<file path="src/rtl/encoder_pkg.sv">
// rtl/encoder_pkg.sv - shared constants, FSM state type and index helper for the event encoder
package encoder_pkg;

  localparam int N  = 8;
  localparam int CW = 3;

  typedef enum logic {
    IDLE,
    SEND
  } state_t;

  function automatic logic [N-1:0] idx2mask(input logic [CW-1:0] idx);
    return N'(1) << idx;
  endfunction

endpackage

</file>
<file path="src/rtl/prio_enc8.sv">
// rtl/prio_enc8.sv - combinational 8-to-3 priority encoder, highest set bit wins
module prio_enc8
  import encoder_pkg::*;
(
  input  logic [N-1:0]  i_vec,
  output logic [CW-1:0] o_idx,
  output logic          o_any
);

  // Ascending scan: the last (highest) set bit overwrites earlier matches.
  always_comb begin
    o_idx = '0;
    for (int i = 0; i < N; i++) begin
      if (i_vec[i]) begin
        o_idx = CW'(i);
      end
    end
  end

  assign o_any = |i_vec;

endmodule

</file>
<file path="src/rtl/encoder_8_3_evt.sv">
// rtl/encoder_8_3_evt.sv - edge-captured 8-line event encoder emitting indices over valid/ready
module encoder_8_3_evt
  import encoder_pkg::*;
(
  input  logic          clk,
  input  logic          rst_n,
  input  logic          en,
  input  logic [N-1:0]  req,
  output logic [CW-1:0] code,
  output logic          valid,
  input  logic          ready,
  output logic [N-1:0]  pending,
  output logic          overflow
);

  logic [N-1:0]  r_req_q;
  logic [N-1:0]  r_pending;
  logic [CW-1:0] r_code;
  logic          r_valid;
  logic          r_overflow;
  state_t        r_state;

  state_t        w_state_nxt;
  logic          w_launch;
  logic [N-1:0]  w_edge;
  logic [N-1:0]  w_cap;
  logic [N-1:0]  w_clr;
  logic [N-1:0]  w_pend_nxt;
  logic          w_ovf;
  logic [CW-1:0] w_sel;
  logic          w_any;

  assign w_edge = req & ~r_req_q;

  prio_enc8 u_prio (
    .i_vec (r_pending),
    .o_idx (w_sel),
    .o_any (w_any)
  );

  always_comb begin
    w_state_nxt = r_state;
    w_launch    = 1'b0;
    case (r_state)
      IDLE: begin
        if (en && w_any) begin
          w_launch    = 1'b1;
          w_state_nxt = SEND;
        end
      end
      SEND: begin
        if (ready) begin
          if (en && w_any) begin
            w_launch = 1'b1;
          end else begin
            w_state_nxt = IDLE;
          end
        end
      end
      default: w_state_nxt = IDLE;
    endcase
  end

  // Capture is OR-ed in after the launch clear, so a same-bit edge keeps the bit pending.
  always_comb begin
    w_clr      = w_launch ? idx2mask(w_sel) : '0;
    w_cap      = en ? w_edge : '0;
    w_pend_nxt = (r_pending & ~w_clr) | w_cap;
    w_ovf      = |(w_cap & r_pending & ~w_clr);
  end

  always_ff @(posedge clk or negedge rst_n) begin
    if (!rst_n) begin
      r_state <= IDLE;
    end else begin
      r_state <= w_state_nxt;
    end
  end

  always_ff @(posedge clk or negedge rst_n) begin
    if (!rst_n) begin
      r_req_q    <= '0;
      r_pending  <= '0;
      r_code     <= '0;
      r_valid    <= 1'b0;
      r_overflow <= 1'b0;
    end else begin
      r_req_q    <= req;
      r_pending  <= w_pend_nxt;
      r_overflow <= w_ovf;
      r_valid    <= (w_state_nxt == SEND);
      if (w_launch) begin
        r_code <= w_sel;
      end
    end
  end

  assign code     = r_code;
  assign valid    = r_valid;
  assign pending  = r_pending;
  assign overflow = r_overflow;

endmodule

</file>
<file path="config.mk">
export PLATFORM = ihp-sg13g2
export DESIGN_NAME = encoder_8_3_evt
export DESIGN_NICKNAME = d
export VERILOG_FILES = /design/src/rtl/encoder_pkg.sv /design/src/rtl/prio_enc8.sv /design/src/rtl/encoder_8_3_evt.sv
export SDC_FILE = /design/constraint.sdc
export NUM_CORES = 1
export LEC_CHECK = 0
export BUFFER_PORTS_ARGS = -buffer_cell sg13g2_buf_2
export CAP_MARGIN = 10
export CORE_UTILIZATION = 40
export CTS_CLUSTER_SIZE = 4
export DETAILED_ROUTE_END_ITERATION = 10
export PLACE_DENSITY = 0.64
export SLEW_MARGIN = 10
export SYNTH_ARGS = -nofsm -noshare
export SYNTH_HDL_FRONTEND = slang
export SYNTH_HIERARCHICAL = 1
export SYNTH_SLANG_ARGS = --single-unit
</file>
<file path="constraint.sdc">
create_clock -name clk -period 2.7 [get_ports clk]
set_input_delay 0.405 -clock clk [delete_from_list [all_inputs] [get_ports clk]]
set_output_delay 0.405 -clock clk [all_outputs]
set_load 0.02 [all_outputs]
</file>
**Word level (Yosys, flattened, before mapping)**

Cells that the tools add are included.

- Bits of input ports: 12
- Output and inout bits: 13
- Logic and storage cells: 31
- Bits in registers: 21

- Reductions and logical operators: 3
- Muxes and demuxes: 14
- Shifts and indexed selects: 1
- Bitwise operators: 8

Operator list:

| cell | number |
|---|---|
| $and 8x8->8 | 4 |
| $mux 8 | 2 |
| $not 8->8 | 2 |
| $reduce_or 8->1 | 2 |
| $mux 3 | 4 |
| $or 8x8->8 | 1 |
| $shl 1x3->8 const A | 1 |
| $mux 1 | 4 |
| $mux 2 | 2 |
| $pmux 1 s2 | 2 |
| $logic_and 1x1->1 | 1 |
| $not 1->1 | 1 |

**Longest topological paths before layout**

Gate-level depths: netlist of the first run.

- Word-level depth: 12
- Depth in mapped cells: 8
- Depth with buffers taken out: 8

**By module**

The synthesis of the first run kept the hierarchy.

By module, submodules not included:

| module | times used | area an instance (um2) | cells each | sequential area each (um2) |
|---|---|---|---|---|
| encoder_8_3_evt | 1 | 1,714.5 | 96 | 1,028.8 |
| prio_enc8 | 1 | 114.3 | 12 | 0.0 |

**Worst setup path after synthesis of the first run**

Ideal clock, no wire load.

- Path type: flip-flop to flip-flop
- Start: register r_pending[6] (netlist: pending[6])
- End: register r_overflow (netlist: overflow)
- Stages on the path, launching flop included: 8
- Library setup time: 132 ps
- Data arrival time: 1,083 ps
- Buffers on the path: 0
- Data required time: 2,568 ps
- Path slack: 1,485 ps
- Period minus slack after synthesis: 1,215 ps
- Path through: dfrbpq_1 -> or2_2 -> o21ai_1 -> nand2_1 -> or3_1 -> o21ai_1 -> and2_1 -> nand4_1

- Elaborated cells between the ends (all ways): 13
- Those cells by class: 1 x shift; 6 x mux; 3 x bitwise; 3 x reduce/logical

RTL lines:

| item | line | RTL |
|---|---|---|
| start, declared | encoder_8_3_evt.sv:17 | `logic [N-1:0] r_pending;` |
| start signal, assigned | encoder_8_3_evt.sv:89 | `r_pending <= w_pend_nxt;` |
| $mux 3 (2 in series) | prio_enc8.sv:14 | `if (i_vec[i]) begin` |
| net w_sel[0] | encoder_8_3_evt.sv:30 | `logic [CW-1:0] w_sel;` |
| $shl 1x3->8 | encoder_pkg.sv:13 | `return N'(1) << idx;` |
| $mux 8 | encoder_8_3_evt.sv:66 | `w_clr = w_launch ? idx2mask(w_sel) : '0;` |
| $not 8->8 | encoder_8_3_evt.sv:69 | `w_ovf = \|(w_cap & r_pending & ~w_clr);` |
| $and 8x8->8 | encoder_8_3_evt.sv:69 |  |
| $reduce_or 8->1 | encoder_8_3_evt.sv:69 |  |
| net w_ovf | encoder_8_3_evt.sv:29 | `logic w_ovf;` |
| end signal, assigned | encoder_8_3_evt.sv:90 | `r_overflow <= w_ovf;` |
| end, declared | encoder_8_3_evt.sv:20 | `logic r_overflow;` |

The timed path passes the listed nets, and every way through them passes these cells.
A chain may end at the register's enable or synchronous reset.

**Worst setup path in the final report of the first run**

Ends and elaborated chain as after synthesis.

==> results.txt, run 1 <==
Run status: completed
Die area: 10,500 µm²
Final Hold Viols: 0
Final Setup Violations: 0
Hold path depth: 1
Reg2reg end: overflow
Max-fanout violation count: 0
Worst R2R Start: pending[6]
Clock sink count: 21
Slew of the pin with the lowest slew margin: 0.301 ns
Ports: 25
CP Launch Type: register
Critical-path top delay cell: o21ai_1
DP Wirelength: 2710 µm
Leak Pwr: 145 nW
Main area contributors after synthesis: dfrbpq_1 56%, o21ai_1 6.9%, nand2_1 4.8%
Post-route ant nets: 0
Synthesized area: 1830 µm²
Mapped Cells: 108
First-pass GRT wire length: 5800 µm
Top_reg_cell synth: dfrbpq_1
WL/cell: 24.4 µm
Net Count, Synth: 120
Synthesis-to-layout area growth: 16.0%
Critical Path AT: 1.45 ns
VDD IR-drop max: 1.67 mV
Clock root cell: buf_2
RSZ-0062 raised after global routing: false
Worst-case reg-to-reg path depth: 7
Initial antenna violation count: 0
CP endpoint kind: register
Pwr dens: 382 nW/µm²
Post-CTS Resized: 0
Ys Warns: 4
Fillers: 266
Vias: 899
Post-CTS setup buffer count: 0
Vias in the first global route: 913
CP Cell Sequence: or2_2, o21ai_1, nand2_1, or3_1, o21ai_1, and2_1, nand4_1
CTS tree: built
Most used cell, CP: o21ai_1
Hold path start: r_req_q[3]
# nets final: 153
CTS Hold Bufs: 0
H-tree depth: 2
Share of cells above drive strength 1: 24.6%
WP buf/inv: 0
Number of synthesized register bits: 21
Crit Path Class: reg -> reg
Initial DRC Count: 55
Post-layout util: 49.1%
Worst hold path endpoint: pending[3]
Min-delay worst type: reg -> reg
Core area: 4320 µm²
Die height: 103 µm
Residual DRC count: 0
FP Rows: 17
Final Wtd Congestion: 0.459
Sum Neg Setup Slack: 0 ns
Clk pin slew, worst setup/hold paths: 0.07 ns
Initial core utilization: 42.4%
Congestion Overflow GR: 0
Avg Cell Area, Syn: 16.9 µm²
TritonRoute pass-1 iters: 4
Cell taking the most area after synthesis: dfrbpq_1
Largest fanout on the critical path: 7
Clock skew: 0.00775 ns
Cell depth of the worst setup path: 7
Final min period: 1.38 ns
Sequential area share after synthesis: 56.3%
Final WL: 3470 µm
Largest net degree at the start of global routing: 9
Share of the synthesized area in the top cell type: 56.3%
R2R setup slack: 1.32 ns
CTS buffer count: 5
N_diodes: 0
Rel. slew slack: 88.0%
WP data required: 2.77 ns
Tap Cells: 0
Critical path's top delay family: simple AND/OR/NAND/NOR gates
Clock tree buffer depth: 2
IO Port Bufs: 24
Skew-Pair Late Insertion Delay: 0.20 ns
Max-slew violations: 0
Worst path max stage delay: 0.26 ns
Final period util: 51.2%
Max capacitance violation total: 0
Unique cell type count in the Yosys netlist: 26
Fmax: 0.724 GHz
Die width: 103 µm
Via density per instance: 6.33
Tot GR Track Use: 5.10%
-- cells in the mapped netlist (2+ instances only) --
cell type,n
dfrbpq_1,21
o21ai_1,14
nand2_1,12
inv_1,11
nand3_1,7
a21oi_1,5
nor2b_1,5
nand4_1,4
a22oi_1,3
nand2b_1,3
nand3b_1,3
nor2_1,3
and2_1,2
mux2_1,2
nor3_1,2
-- placed cells by master, fill, tap and decap left out, types with 3 or more instances in the layout --
cell type / netlist / layout
nand4_1: 4 / 4
buf_2: 1 / 29
a21oi_1: 5 / 5
o21ai_1: 14 / 14
nand3b_1: 3 / 3
nand2_1: 12 / 12
nand2b_1: 3 / 3
buf_1: 0 / 3
nor2_1: 3 / 3
dfrbpq_1: 21 / 21
inv_1: 11 / 14
nand3_1: 7 / 7
a22oi_1: 3 / 3
nor2b_1: 5 / 5
-- state kept, by name, indices dropped and copies added (netlist names) --
name	cells
r_req_q	8
valid	1
pending	8
code	3
overflow	1
-- cell type report --
cell class	instances	area [µm²]	share of cell area (%)
inverter	12	67.1	3.17
clock inverter	3	16.3	0.770
multi-input combinational	74	724	34.1
sequential	21	1030	48.5
timing repair buffer	27	240	11.3
clock buffer	5	45.4	2.14
-- report_power, final --
part	switching (W)	internal [W]	total [W]
clock	0.0000689	0.0000404	0.000109
sequential	0.0000366	0.000473	0.000510
combinational	0.000114	0.0000761	0.000190
-- stage by stage --
stage | area (µm²) | setup WS (ns) | instances | power (W) | hold slack [ns]
3_3_place_gp | 2060 | 1.36 | 134 | 0.000704 | 0.268
3_5_place_dp | 2060 | 1.36 | 134 | 0.000707 | 0.274
2_1_floorplan | 1830 | 1.49 | 108 | 0.000626 | 0.257
5_1_grt | 2120 | 1.17 | 142 | 0.000853 | 0.263
4_1_cts | 2120 | 1.35 | 142 | 0.000815 | 0.284
6_report | 2120 | 1.32 | 142 | 0.000810 | 0.285
-- layer usage --
metal	part of all wire [%]	track usage, %	up-vias	wire length (µm)
Metal4	3.9	0.325	0	137
Metal3	45	7.98	21	1560
Metal2	51	12.8	420	1770
Metal1	-	-	458	-
Metal5	0	0	-	0
-- worst max path at each step --
stage / endpoint / startpoint / slack [ns]
global placement: overflow / pending[6] / 1.36
global route: overflow / pending[6] / 1.17
detailed placement: overflow / pending[6] / 1.36
finish: overflow / pending[6] / 1.32
floorplan: overflow / pending[6] / 1.49
CTS: overflow / pending[6] / 1.35
-- cell families (layout without fill, tap and decap cells) --
logic type	Yosys count	after routing	share of synthesized area, %
and+or+nand+nor	49	49	25.7
muxes	2	2	1.98
AOI/OAI and AO/OA	23	23	11.9
buffers and inverters	13	47	4.17
DFF	21	21	56.3
Note: power is estimated with default switching activity, not from simulation.
==> inputs of run 2 (changes only) <==
- PLACE_DENSITY: 0.64 -> 0.66
- clock period: 2.7 -> 1.2 ns (I/O delays scaled with it)
==> run 2 against run 1 <==
  * The run now ends with negative setup slack unresolved
  * Critical path depth unchanged
  * Power grew 140%
  * Wire length increased by 2.2%
  * Clock-buffer cell count unchanged
  * Die area unchanged
  * Utilization is 3.5 points higher
  * Critical path type unchanged
==> results.txt, run 2 (synthesis results as in run 1) <==
R2R setup slack: -0.004 ns (was 1.32 ns)
Final WL: 3550 µm (was 3470 µm)
Final Instance Area: 2270 µm² (was 2120 µm²)
Critical Path AT: 1.28 ns (was 1.45 ns)
TritonRoute pass-1 iters: 4 (unchanged)
Tap Cells: 0 (unchanged)
Pwr dens: 838 nW/µm² (was 382 nW/µm²)
Share of cells above drive strength 1: 26.7% (was 24.6%)
Combinational fraction of design power: 27.7% (was 23.5%)
N_diodes: 0 (unchanged)
Clock skew: 0.00691 ns (was 0.00775 ns)
Die height: 103 µm (unchanged)
# nets final: 172 (was 153)
CP endpoint: overflow (unchanged)
CP Launch Type: register (unchanged)
DP Area: 2150 µm² (was 2060 µm²)
H-tree depth: 2 (unchanged)
Crit Path Class: reg -> reg (unchanged)
Post-layout util: 52.6% (was 49.1%)
Final Hold Viols: 0 (unchanged)
Max capacitance violation total: 0 (unchanged)
Skew-Pair Late Insertion Delay: 0.20 ns (about the same)
Initial DRC Count: 100 (was 55)
Congestion Overflow GR: 0 (unchanged)
Clock sink count: 21 (unchanged)
WHS: 0.0663 ns (was 0.285 ns)
Reg2reg end: overflow (unchanged)
Metal3 wire len: 1580 µm (was 1560 µm)
Worst-case reg-to-reg path depth: 7 (unchanged)
Routed length on Metal4: 168 µm (was 137 µm)
Run status: finished with violations (was completed)
Fillers: 255 (was 266)
First-pass GRT wire length: 5540 µm (was 5800 µm)
CTS tree: built (unchanged)
Switching share of power: 26.9% (was 27.1%)
Synthesis-to-layout area growth: 24.3% (was 16.0%)
Max-fanout violation count: 0 (unchanged)
Clock root cell: buf_2 (unchanged)
Tot GR Track Use: 4.99% (was 5.10%)
Via density per instance: 5.92 (was 6.33)
Clock tree buffer depth: 2 (unchanged)
WL/cell: 22.0 µm (was 24.4 µm)
Initial core utilization: 42.4% (unchanged)
Final min period: 1.20 ns (was 1.38 ns)
Failing checks: negative setup slack
Die width: 103 µm (unchanged)
Ports: 25 (unchanged)
Slew of the pin with the lowest slew margin: 0.219 ns (was 0.301 ns)
FP Rows: 17 (unchanged)
Sw Pwr: 0.000513 W (was 0.000219 W)
Worst R2R Start: pending[6] (unchanged)
CTS buffer count: 5 (unchanged)
Residual DRC count: 0 (unchanged)
Fmax: 0.831 GHz (was 0.724 GHz)
Largest fanout on the critical path: 5 (was 7)
WP data required: 1.27 ns (was 2.77 ns)
Clk pin slew, worst setup/hold paths: 0.07 ns (about the same)
Rel. slew slack: 91.3% (was 88.0%)
Post-route ant nets: 0 (unchanged)
Vias: 953 (was 899)
Vias in the first global route: 956 (was 913)
Internal power: 0.00139 W (was 0.000590 W)
Largest net degree at the start of global routing: 9 (unchanged)
Core area: 4320 µm² (unchanged)
Final Setup Violations: 1 (was 0)
Final period util: 100% (was 51.2%)
Final Wtd Congestion: 0.474 (was 0.459)
Start point of the critical path: pending[6] (unchanged)
DP Wirelength: 2710 µm (about the same)
Max-slew violations: 0 (unchanged)
VDD IR-drop max: 6.98 mV (was 1.67 mV)
Initial antenna violation count: 0 (unchanged)
IO Port Bufs: 24 (unchanged)
CP endpoint kind: register (unchanged)
Die area: 10,500 µm² (unchanged)
Setup slack after layout: -0.00354 ns (was 1.32 ns)
DRT Metal2 WL: 1790 µm (was 1770 µm)
Min-delay worst type: in -> reg (was reg -> reg)
Most frequent cells in the layout: 31 x buf_2, 20 x buf_1, 15 x dfrbpq_1 (was 29 x buf_2, 21 x dfrbpq_1, 14 x inv_1, 14 x o21ai_1, 12 x nand2_1)
Clock share of power: 12.8% (was 13.5%)
Flop pwr share: 59.5% (was 63.0%)
Leak Pwr: 138 nW (was 145 nW)
RSZ-0062 raised after global routing: true (was false)
Commonest non-fill, non-tap cell in the layout: buf_2 (unchanged)
run 2: changes by cell type in the layout (fill, tap and decap cells not counted):
cell	delta
dfrbpq_1	-6
dfrbpq_2	+6
buf_1	+17
buf_2	+2
run 2: power by group through the flow:
stage | logic (W) | clock network [W] | registers, W
after CTS | 0.000498 | 0.000250 | 0.00113
after detailed placement | 0.000494 | 0 | 0.00115
after global routing | 0.000587 | 0.000283 | 0.00114
after global placement | 0.000488 | 0 | 0.00114
final | 0.000527 | 0.000243 | 0.00113
after floorplan | 0.000206 | 0 | 0.00121
run 2: worst min-delay path by stage:
stage	startpoint	to	slack (ns)	cells past startpoint
6_report	req[7]	r_req_q[7]	0.07	1
5_1_grt	req[5]	r_req_q[5]	0.03	1
3_5_place_dp	r_req_q[1]	pending[1]	0.27	1
4_1_cts	req[7]	r_req_q[7]	0.06	1
2_1_floorplan	req[0]	r_req_q[0]	0.21	0
3_3_place_gp	r_req_q[1]	pending[1]	0.26	1
run 2: layer usage:
| metal | global-route usage, % | up-vias | share of wire (%) |
|---|---|---|---|
| Metal4 | 0.0928 | 0 | 4.7 |
| Metal5 | 0 | - | 0 |
| Metal3 | 7.74 | 32 | 45 |
| Metal2 | 12.8 | 424 | 51 |
| Metal1 | - | 497 | - |
run 2: cell type report:
cell class	count	area [µm²]	share of cell area [%]
sequential	21	1040	45.7
multi-input combinational	74	724	31.8
timing repair buffer	46	381	16.8
inverter	12	67.1	2.95
clock buffer	5	45.4	2.00
clock inverter	3	16.3	0.718
run 2: critical path: stages, from the launching register on:
cell	delay (ns)
dfrbpq_2	0.22
or4_1	0.11
nand2b_1	0.09
nand2_2	0.09
nor4_2	0.22
nand4_1	0.17
nand3_1	0.08
nand4_1	0.11
run 2: what timing repair did:
item	CTS	global route
pin swaps	3	13
hold buffers	0	0
resized for setup	0	4
setup buffers	1	6
setup endpoints to repair	1	5
run 2: through the flow:
stage / worst slack, ns / setup TNS [ns] / power [W] / std cells
after global routing: -0.139 / -0.378 / 0.00201 / 161
after CTS: 0.00415 / 0 / 0.00188 / 155
after global placement: 0.0423 / 0 / 0.00163 / 146
final: -0.00354 / -0.00354 / 0.00190 / 161
after floorplan: 0.00765 / 0 / 0.00142 / 108
after detailed placement: 0.00216 / 0 / 0.00164 / 146
